## config.mk

```make
export PLATFORM = asap7
export DESIGN_NAME = alu_sequencer_flat
export DESIGN_NICKNAME = d
export VERILOG_FILES = /design/src/rtl/alu_sequencer_if.sv /design/src/rtl/alu_sequencer.sv /design/src/flat_wrapper.sv
export SDC_FILE = /design/constraint.sdc
export NUM_CORES = 1
export LEC_CHECK = 0
export BUFFER_PORTS_ARGS = -buffer_cell BUFx2_ASAP7_75t_R
export CAP_MARGIN = 10
export CORE_MARGIN = 1
export CORE_UTILIZATION = 25
export CORNER = WC
export CTS_CLUSTER_DIAMETER = 15
export DETAILED_ROUTE_END_ITERATION = 8
export SYNTH_ARGS = -nofsm -noshare
export SYNTH_HDL_FRONTEND = slang
export SYNTH_SLANG_ARGS = --single-unit
```

## constraint.sdc

```tcl
# times in ps, capacitances in fF
create_clock -name clk -period 970 [get_ports clk]
set_input_delay 97 -clock clk [delete_from_list [all_inputs] [get_ports clk]]
set_output_delay 97 -clock clk [all_outputs]
set_load 0.5 [all_outputs]
```

## src/rtl/alu_sequencer_if.sv

```systemverilog
// alu_sequencer_if: command / response handshake bundle between the system
// control FSM and the ALU sequencer.
//   cmd_valid/cmd_ready : command handshake, cmd_func/cmd_a/cmd_b payload
//   res_valid/res_ready : response handshake, res_data/res_carry/res_err payload
// master = command issuer / response consumer, slave = sequencer.
`timescale 1ns/1ps
interface alu_sequencer_if #(
   parameter int WIDTH = 16
) ();
   logic             cmd_valid;
   logic             cmd_ready;
   logic [3:0]       cmd_func;
   logic [WIDTH-1:0] cmd_a;
   logic [WIDTH-1:0] cmd_b;
   logic             res_valid;
   logic             res_ready;
   logic [WIDTH-1:0] res_data;
   logic             res_carry;
   logic             res_err;

   modport master (
      output cmd_valid, cmd_func, cmd_a, cmd_b, res_ready,
      input  cmd_ready, res_valid, res_data, res_carry, res_err
   );

   modport slave (
      input  cmd_valid, cmd_func, cmd_a, cmd_b, res_ready,
      output cmd_ready, res_valid, res_data, res_carry, res_err
   );
endinterface

```

## src/rtl/alu_sequencer.sv

```systemverilog
// alu_sequencer: accepts one ALU command at a time, drives registered
// operands/function into the ALU, waits for the selected unit's valid flag
// (or times out) and returns the result over a response handshake.
// Ports:
//   clk, rst            : clock (rising edge), asynchronous active-low reset
//   bus (slave)         : command/response handshake bundle
//   alu_a/alu_b/alu_func: registered operands and function to the ALU
//   *_out, carry_out    : ALU unit results and arithmetic carry
//   *_flag              : ALU per-unit valid flags
//   busy                : high while executing or holding a response
//   op_count            : completed response handshakes, wrapping
`timescale 1ns/1ps
module alu_sequencer #(
   parameter int WIDTH   = 16,
   parameter int TIMEOUT = 8,
   parameter int CNT_W   = 8
) (
   input  logic             clk,
   input  logic             rst,
   alu_sequencer_if.slave   bus,
   output logic [WIDTH-1:0] alu_a,
   output logic [WIDTH-1:0] alu_b,
   output logic [3:0]       alu_func,
   input  logic [WIDTH-1:0] arith_out,
   input  logic [WIDTH-1:0] logic_out,
   input  logic [WIDTH-1:0] cmp_out,
   input  logic [WIDTH-1:0] shift_out,
   input  logic             carry_out,
   input  logic             arith_flag,
   input  logic             logic_flag,
   input  logic             cmp_flag,
   input  logic             shift_flag,
   output logic             busy,
   output logic [CNT_W-1:0] op_count
);

   localparam int CW = $clog2(TIMEOUT);

   typedef enum logic [1:0] {IDLE, EXEC, RESP} state_t;

   state_t           state, state_nxt;
   logic [CW-1:0]    wait_cnt;
   logic             sel_flag;
   logic [WIDTH-1:0] sel_res;
   logic             flag_hit;
   logic             timed_out;
   logic             res_valid_q;
   logic [WIDTH-1:0] res_data_q;
   logic             res_carry_q;
   logic             res_err_q;

   // Unit select lives in the registered function, so it stays latched
   // for the whole EXEC/RESP period.
   always_comb begin
      sel_flag = 1'b0;
      sel_res  = '0;
      case (alu_func[3:2])
         2'b00:   begin sel_flag = arith_flag; sel_res = arith_out; end
         2'b01:   begin sel_flag = logic_flag; sel_res = logic_out; end
         2'b10:   begin sel_flag = cmp_flag;   sel_res = cmp_out;   end
         default: begin sel_flag = shift_flag; sel_res = shift_out; end
      endcase
   end

   // First EXEC cycle still sees ALU outputs computed from the old operands.
   assign flag_hit  = (wait_cnt != '0) && sel_flag;
   assign timed_out = (wait_cnt == CW'(TIMEOUT - 1));

   always_ff @(posedge clk or negedge rst) begin
      if (!rst) state <= IDLE;
      else      state <= state_nxt;
   end

   always_comb begin
      state_nxt = state;
      case (state)
         IDLE:    if (bus.cmd_valid)          state_nxt = EXEC;
         EXEC:    if (flag_hit || timed_out)  state_nxt = RESP;
         RESP:    if (bus.res_ready)          state_nxt = IDLE;
         default:                             state_nxt = IDLE;
      endcase
   end

   always_comb begin
      bus.cmd_ready = (state == IDLE);
      busy          = (state != IDLE);
   end

   always_ff @(posedge clk or negedge rst) begin
      if (!rst) begin
         alu_a       <= '0;
         alu_b       <= '0;
         alu_func    <= '0;
         wait_cnt    <= '0;
         res_valid_q <= 1'b0;
         res_data_q  <= '0;
         res_carry_q <= 1'b0;
         res_err_q   <= 1'b0;
         op_count    <= '0;
      end else begin
         case (state)
            IDLE: begin
               if (bus.cmd_valid) begin
                  alu_a    <= bus.cmd_a;
                  alu_b    <= bus.cmd_b;
                  alu_func <= bus.cmd_func;
                  wait_cnt <= '0;
               end
            end
            EXEC: begin
               wait_cnt <= wait_cnt + CW'(1);
               if (flag_hit) begin
                  res_data_q  <= sel_res;
                  res_carry_q <= (alu_func[3:2] == 2'b00) ? carry_out : 1'b0;
                  res_err_q   <= 1'b0;
                  res_valid_q <= 1'b1;
               end else if (timed_out) begin
                  res_data_q  <= '0;
                  res_carry_q <= 1'b0;
                  res_err_q   <= 1'b1;
                  res_valid_q <= 1'b1;
               end
            end
            RESP: begin
               if (bus.res_ready) begin
                  res_valid_q <= 1'b0;
                  op_count    <= op_count + CNT_W'(1);
               end
            end
            default: ;
         endcase
      end
   end

   assign bus.res_valid = res_valid_q;
   assign bus.res_data  = res_data_q;
   assign bus.res_carry = res_carry_q;
   assign bus.res_err   = res_err_q;

endmodule

```

## src/flat_wrapper.sv

```systemverilog
// flat-port wrapper written by rule: the top's interface ports become plain ports
module alu_sequencer_flat 
#(
   parameter int WIDTH   = 16,
   parameter int TIMEOUT = 8,
   parameter int CNT_W   = 8
)
  (clk, rst, alu_a, alu_b, alu_func, arith_out, logic_out, cmp_out, shift_out, carry_out, arith_flag, logic_flag, cmp_flag, shift_flag, busy, op_count, bus_cmd_valid, bus_cmd_func, bus_cmd_a, bus_cmd_b, bus_res_ready, bus_cmd_ready, bus_res_valid, bus_res_data, bus_res_carry, bus_res_err);
  alu_sequencer_if #(.WIDTH(WIDTH)) bus_i ();
  input  logic clk;
  input  logic rst;
  output logic [WIDTH-1:0] alu_a;
  output logic [WIDTH-1:0] alu_b;
  output logic [3:0] alu_func;
  input  logic [WIDTH-1:0] arith_out;
  input  logic [WIDTH-1:0] logic_out;
  input  logic [WIDTH-1:0] cmp_out;
  input  logic [WIDTH-1:0] shift_out;
  input  logic carry_out;
  input  logic arith_flag;
  input  logic logic_flag;
  input  logic cmp_flag;
  input  logic shift_flag;
  output logic busy;
  output logic [CNT_W-1:0] op_count;
  input wire logic [$bits(bus_i.cmd_valid)-1:0] bus_cmd_valid;
  input wire logic [$bits(bus_i.cmd_func)-1:0] bus_cmd_func;
  input wire logic [$bits(bus_i.cmd_a)-1:0] bus_cmd_a;
  input wire logic [$bits(bus_i.cmd_b)-1:0] bus_cmd_b;
  input wire logic [$bits(bus_i.res_ready)-1:0] bus_res_ready;
  output wire logic [$bits(bus_i.cmd_ready)-1:0] bus_cmd_ready;
  output wire logic [$bits(bus_i.res_valid)-1:0] bus_res_valid;
  output wire logic [$bits(bus_i.res_data)-1:0] bus_res_data;
  output wire logic [$bits(bus_i.res_carry)-1:0] bus_res_carry;
  output wire logic [$bits(bus_i.res_err)-1:0] bus_res_err;
  assign bus_i.cmd_valid = bus_cmd_valid;
  assign bus_i.cmd_func = bus_cmd_func;
  assign bus_i.cmd_a = bus_cmd_a;
  assign bus_i.cmd_b = bus_cmd_b;
  assign bus_i.res_ready = bus_res_ready;
  assign bus_cmd_ready = bus_i.cmd_ready;
  assign bus_res_valid = bus_i.res_valid;
  assign bus_res_data = bus_i.res_data;
  assign bus_res_carry = bus_i.res_carry;
  assign bus_res_err = bus_i.res_err;
  alu_sequencer #(.WIDTH(WIDTH), .TIMEOUT(TIMEOUT), .CNT_W(CNT_W)) u_core (.clk(clk), .rst(rst), .bus(bus_i), .alu_a(alu_a), .alu_b(alu_b), .alu_func(alu_func), .arith_out(arith_out), .logic_out(logic_out), .cmp_out(cmp_out), .shift_out(shift_out), .carry_out(carry_out), .arith_flag(arith_flag), .logic_flag(logic_flag), .cmp_flag(cmp_flag), .shift_flag(shift_flag), .busy(busy), .op_count(op_count));
endmodule
```

==> results of run 1 <==
## area by class of cell
class	count	area [um^2]	share of cell area [%]
clock buffers	14	1.52	2.02
well taps	110	3.21	4.28
multi-input cells	237	24.0	32.0
flip-flops and latches	68	25.8	34.4
inverters	101	4.51	6.01
repair buffers	177	13.0	17.3
tie cells	68	2.97	3.97
clock inverters	1	0.0729	0.0972
## synth_stat cells, types with 2 or more instances
library cell / n / area, um^2
NOR2x1: 17 / 1.49
OR4x1: 2 / 0.204
NAND2x1: 37 / 3.24
AO32x1: 17 / 1.98
AO211x2: 2 / 0.467
OAI21x1: 2 / 0.233
XNOR2x2: 4 / 0.642
BUFx3: 12 / 1.05
OA21x2: 19 / 1.94
OA211x2: 32 / 3.73
INVx2: 2 / 0.117
DFFASRHQNx1: 68 / 25.8
XNOR2x1: 2 / 0.350
OR3x1: 6 / 0.525
AND3x1: 5 / 0.437
AO21x1: 39 / 3.41
INVx1: 97 / 4.24
AND2x2: 42 / 3.67
INVx3: 2 / 0.146
NAND3x1: 3 / 0.481
BUFx2: 17 / 1.24
## critical path: stages, from the launching register on
cell,delay (ps)
DFFASRHQNx1,89
BUFx5,88
AND2x2,63
AO211x2,76
NAND3x2,84
OA21x2,56
## placed cells by master (no fill, tap or decap)
cell type / n
XNOR2x1: 2
BUFx8: 1
OAI21x1: 2
XNOR2x2: 4
NAND3x2: 1
AO21x1: 39
AND2x2: 42
AOI22x1: 1
TIEHIx1: 68
OA21x2: 19
BUFx2: 178
OR2x4: 1
AND3x1: 5
NOR2x1: 17
INVx1: 97
INVx3: 3
INVx2: 2
AO211x2: 2
OA211x2: 32
DFFASRHQNx1: 68
OR5x1: 1
AND3x2: 1
AND4x1: 1
BUFx3: 1
BUFx4: 9
AO221x1: 1
OR3x1: 6
AO32x1: 17
BUFx10: 1
BUFx5: 1
OR4x1: 2
NAND3x1: 3
OR5x2: 1
NAND2x1: 37
## metrics by stage
step	util, %	cells	instance area (um^2)
after global placement	32.9	761	73.4
after floorplan	-	503	59.5
after CTS	33.6	776	75.0
after detailed placement	32.9	761	73.4
after global routing	33.6	776	75.0
final	33.6	776	75.0
## layer usage
layer  vias up  global-route usage [%]  wire [um]
M7           -                       0          0
M6           0                       0          0
M5           0                    2.21         60
M4          77                    4.64        243
M3         287                    8.98        530
M2        2235                    13.1        542
M1        1772                       -          -
## flip-flops by register name, summed over array words and instances (netlist names)
name	cells
u_core.alu_a	16
u_core.alu_b	16
u_core.bus.res_data	16
u_core.op_count	8
u_core.alu_func	4
u_core.wait_cnt	3
u_core.state	2
u_core.bus.res_carry	1
u_core.bus.res_err	1
u_core.bus.res_valid	1
## how the worst max path moves through the flow
| stage | start | to | slack, ps | cells after the start |
|---|---|---|---|---|
| 2_1_floorplan | u_core.alu_func[2] | u_core.state[0] | 586 | 6 |
| 3_3_place_gp | u_core.alu_func[2] | u_core.bus.res_data[12] | 479 | 5 |
| 3_5_place_dp | u_core.alu_func[2] | u_core.bus.res_data[10] | 477 | 5 |
| 4_1_cts | u_core.alu_func[2] | u_core.bus.res_data[4] | 475 | 5 |
| 5_1_grt | u_core.alu_func[2] | u_core.bus.res_data[3] | 457 | 5 |
| 6_report | u_core.alu_func[2] | u_core.bus.res_data[4] | 469 | 5 |
## logic make-up after synthesis
family / Yosys count / synth area share (%)
AOI/OAI and AO/OA: 113 / 21.3
xor gates and xnor gates: 6 / 1.75
buffers and inverters: 130 / 12.0
DFF: 68 / 45.6
other: 1 / 0.0773
and+or+nand+nor: 118 / 19.3
## power groups by stage
stage	clock network, mW	logic [mW]	registers [mW]
floorplan	0	0.157	0.124
global placement	0	0.204	0.127
detailed placement	0	0.205	0.127
CTS	0.0447	0.205	0.125
global route	0.0467	0.216	0.127
finish	0.0434	0.202	0.125
==> impl_metrics.env, run 1 <==
export IMPL_status="complete, no violations"
export IMPL_power_total_mw=0.370
export IMPL_drive_gt1_share_pct=44.9
export IMPL_p_sw_share_pct=35.2
export IMPL_crit_path_start_kind="flip-flop"
export IMPL_fin_ws_ps=469
export IMPL_vias=4371
export IMPL_cp_arrival_ps=564
export IMPL_dpl_worst_slack_ps=477
export IMPL_diodes=0
export IMPL_setup_viol=0
export IMPL_finClkSkew_ps=5.95
export IMPL_syn_inst=436
export IMPL_initial_core_util_pct=25.4
export IMPL_wl_per_cell_um=1.77
export IMPL_p_per_area_nw_per_um2=4940
export IMPL_core_um2=223
export IMPL_pwr_share_seq_pct=33.8
export IMPL_async_reset_ff_share_pct=100
export IMPL_grt_usage_pct=5.76
export IMPL_synth_area_um2=56.6
export IMPL_cts_hold_buf=0
export IMPL_cts_tree="done"
export IMPL_dieArea_um2=290
export IMPL_grt_pass1_vias=3908
export IMPL_synth_cell_types=30
export IMPL_grt_max_degree=69
export IMPL_cts_sinks=68
export IMPL_timing_slew_headroom_pct=31.0
export IMPL_r2r_slack_ps=469
export IMPL_first_pass_iters=2
export IMPL_area_delta_synth_final_pct=32.5
export IMPL_htree_num_levels=3
export IMPL_antenna_left=0
export IMPL_combPwrFrac_pct=54.4
export IMPL_rsz0062_at_grt="false"
export IMPL_die_h_um=17.0
export IMPL_port_buffer_count=173
export IMPL_fp_dieW_um=17.0
export IMPL_cts_root_buf="BUFx4"
export IMPL_wl_um=1380
export IMPL_p_sw_mw=0.130
export IMPL_ir_worst_vdd_mv=1.15
export IMPL_intPower_mw=0.239
export IMPL_worst_pin_slew_ps=221
export IMPL_p_clk_share_pct=11.7
export IMPL_clockBufferDepth=2
export IMPL_grt_first_pass_wirelength_um=2070
export IMPL_reg2reg_depth=5
export IMPL_postCtsSetupRepairBufs=0
export IMPL_maxSlewViolCount=0
export IMPL_r2r_start="u_core.alu_func[2]"
export IMPL_crit_type="reg2reg"
export IMPL_finalSetupTns_ps=0
export IMPL_cts_buffers=9
export IMPL_detailed_place_hpwl_um=1040
export IMPL_ys_ff_latch=68
export IMPL_rows=55
export IMPL_holdWs_ps=39.2
export IMPL_hold_violations=0
export IMPL_viasPerCell=5.63
export IMPL_rr_endpoint="u_core.bus.res_data[4]"
export IMPL_ios=174
export IMPL_postSynthAreaPerCell_um2=0.130
export IMPL_period_minus_slack_ps=501
export IMPL_gp_congestion=0.540
export IMPL_cap_violations=0
export IMPL_fillCellCount=1143
export IMPL_nets=771
export IMPL_finalCritPeriodShare_pct=51.7
export IMPL_clkTransAtPathRegs_ps=32
export IMPL_cp_required_ps=1032
export IMPL_yosysSeqAreaShare_pct=45.6
export IMPL_grt_overflow=0
export IMPL_min_path_type="in2async"
export IMPL_worst_path_max_fanout=68
export IMPL_fmax_ghz=1.99
export IMPL_ctsResizeCount=0
export IMPL_ys_warn_count=1
export IMPL_route_detailed_drc=0
export IMPL_drt_iter0_markers=70
export IMPL_crit_path_end_kind="flip-flop"
export IMPL_synth_ff_type="DFFASRHQNx1"
export IMPL_clkLatencyLatePin_ps=92
export IMPL_p_leak_nw=687
No activity file was read; power rests on OpenSTA's default activity.
==> inputs of run 2 (changes only) <==
Settings changed: ABC_AREA set to 1.
Clock period 970 ps to 510 ps, I/O delays scaled along.
==> impl_metrics.env, run 2 <==
export IMPL_cpMaxStageDelayCell="DFFASRHQNx1"
export IMPL_maxSlewViolCount=0
export IMPL_ys_warn_count=1
export IMPL_nets=753
export IMPL_crit_path_start_kind="flip-flop"
export IMPL_cts_sinks=68
export IMPL_timing_slew_headroom_pct=22.6
export IMPL_finalCritPeriodShare_pct=89.4
export IMPL_crit_path_end_kind="flip-flop"
export IMPL_syn_inst=359
export IMPL_rr_endpoint="u_core.bus.res_err"
export IMPL_yosysTopAreaCellShare_pct=49.8
export IMPL_rsz0062_at_grt="false"
export IMPL_core_um2=206
export IMPL_wl_per_cell_um=1.77
export IMPL_diodes=0
export IMPL_layout_commonest_cell="BUFx2"
export IMPL_p_leak_nw=677
export IMPL_worst_path_max_fanout=19
export IMPL_port_buffer_count=173
export IMPL_r2r_start="u_core.alu_func[2]"
export IMPL_hold_violations=0
export IMPL_synth_simple_area_share_pct=15.9
export IMPL_grt_overflow=0
export IMPL_ctsResizeCount=0
export IMPL_synth_comb_area_leader="compound AO/OA/AOI/OAI gates"
export IMPL_r2r_slack_ps=54
export IMPL_layout_common_cells="BUFx2 (220), INVx1 (72), DFFASRHQNx1 (68), TIEHIx1 (68), NOR2x1 (59)"
export IMPL_cap_violations=0
export IMPL_dp_cells=698
export IMPL_setup_viol=0
export IMPL_grt_usage_pct=6.08
export IMPL_initial_core_util_pct=25.2
export IMPL_vias=4244
export IMPL_synth_area_um2=51.8
export IMPL_cp_required_ps=573
export IMPL_clockBufferDepth=2
export IMPL_cts_tree="done"
export IMPL_clkTransAtPathRegs_ps=33
export IMPL_crit_path_start="u_core.alu_func[2]"
export IMPL_dieArea_um2=269
export IMPL_cp_cell_sequence="INVx5 -> NOR2x2 -> NAND2x2 -> NAND2x1 -> OAI21x1 -> AOI21x1 -> BUFx3 -> OA21x2"
export IMPL_synth_compound_area_share_pct=23.7
export IMPL_yosysSeqAreaShare_pct=49.8
export IMPL_fmax_ghz=2.19
export IMPL_clkLatencyLatePin_ps=90
export IMPL_async_reset_ff_share_pct=100
export IMPL_endpoint="u_core.bus.res_err"
export IMPL_synth_cell_types=27
export IMPL_period_minus_slack_ps=456
export IMPL_drive_gt1_share_pct=39.7
export IMPL_cts_buffers=9
export IMPL_grt_first_pass_wirelength_um=2080
export IMPL_reg2reg_depth=8
export IMPL_wl_um=1330
export IMPL_finalSetupTns_ps=0
export IMPL_multiInputGateArea_um2=21.3
export IMPL_crit_type="reg2reg"
export IMPL_finClkSkew_ps=6.08
export IMPL_synth_commonest_cells="INVx1 (72), DFFASRHQNx1 (68), NOR2x1 (59), AO21x1 (39), AO22x1 (31)"
export IMPL_worst_pin_slew_ps=248
export IMPL_synthAdderAreaFrac_pct=0
export IMPL_htree_num_levels=3
export IMPL_drt_iter0_markers=84
export IMPL_post_synth_top_area_cell="DFFASRHQNx1"
export IMPL_instances_no_fill=754
export IMPL_fp_dieW_um=16.4
export IMPL_first_pass_iters=3
export IMPL_area_delta_synth_final_pct=44.4
export IMPL_antenna_left=0
export IMPL_crit_path_max_incr_delay_ps=149
export IMPL_synth_area_top_cells="DFFASRHQNx1 (50%), NOR2x1 (10%), AO22x1 (7.9%)"
export IMPL_synth_most_common_cell="INVx1"
export IMPL_detailed_place_hpwl_um=1060
export IMPL_postSynthAreaPerCell_um2=0.144
export IMPL_gp_congestion=0.558
export IMPL_die_h_um=16.4
export IMPL_grt_max_degree=58
export IMPL_status="complete, no violations"
export IMPL_route_detailed_drc=0
export IMPL_synthXorXnorAreaFrac_pct=1.55
export IMPL_synth_ff_type="DFFASRHQNx1"
export IMPL_p_per_area_nw_per_um2=8990
export IMPL_min_path_type="in2reg"
export IMPL_cp_arrival_ps=518
export IMPL_grt_pass1_vias=4421
export IMPL_fillCellCount=989
export IMPL_rows=53
export IMPL_viasPerCell=5.63
export IMPL_register_area_um2=25.8
export IMPL_cts_root_buf="BUFx4"
export IMPL_ios=174
export IMPL_ys_ff_latch=68
export IMPL_ir_worst_vdd_mv=1.96
[run 2: worst max-delay path: cells and delay by family (launching register included)]
family | cells | cell delay, ps
DFF | 1 | 149
buffers and inverters | 2 | 96
AOI/OAI and AO/OA | 3 | 96
and+or+nand+nor | 3 | 85
[run 2: area by class of cell]
cell class	count	area share, %
Sequential cell	68	34.5
Multi-Input combinational cell	199	28.5
Timing Repair Buffer	223	22.0
Inverter	75	4.54
Tap cell	106	4.13
Tie cell	68	3.98
Clock buffer	15	2.44
[run 2: worst min path at each step]
stage | startpoint | end | slack (ps) | cells after the start
3_3_place_gp | bus_res_ready | u_core.state[1] | 74 | 2
6_report | logic_out[14] | u_core.bus.res_data[14] | 4 | 3
4_1_cts | logic_out[14] | u_core.bus.res_data[14] | 2 | 3
5_1_grt | logic_out[14] | u_core.bus.res_data[14] | 0.6 | 3
3_5_place_dp | bus_res_ready | u_core.state[1] | 74 | 2
2_1_floorplan | rst | u_core.alu_a[0] | 23 | 0
[run 2: timing repair]
item / 4_1_cts / 5_1_grt
setup buffers: 0 / 0
hold buffers: 41 / 0
hold endpoints to repair: 49 / 0
[run 2: routing by layer]
metal / track usage, % / up-vias / wire, um
M1: - / 1656 / -
M2: 13.1 / 2226 / 509
M3: 11.4 / 277 / 590
M4: 3.09 / 85 / 161
M5: 2.45 / 0 / 73
M6: 0 / 0 / 0
M7: 0 / - / 0
[run 2: cell families (layout without fill, tap and decap cells)]
group | count (synthesis) | after routing
buffers and inverters | 91 | 313
AOI/OAI and AO/OA | 106 | 106
and+or+nand+nor | 88 | 88
xor gates and xnor gates | 5 | 5
other | 1 | 68
DFF | 68 | 68
[run 2: report_power, final]
group	switching, mW	internal, mW
clock network	0.0411	0.0508
logic	0.166	0.165
registers	0.0495	0.199
[run 2: metrics by stage]
step / setup slack [ps] / total power [mW] / cell area (um^2) / util [%] / hold slack, ps
after global placement: 65.9 / 0.576 / 70.0 / 34.0 / 74.1
after global routing: 37.8 / 0.704 / 74.8 / 36.4 / 0.555
after detailed placement: 56.8 / 0.581 / 70.0 / 34.0 / 73.7
final: 54.2 / 0.672 / 74.8 / 36.4 / 3.70
after floorplan: 71.5 / 0.478 / 54.7 / - / 22.8
after CTS: 54.2 / 0.678 / 74.8 / 36.4 / 1.50
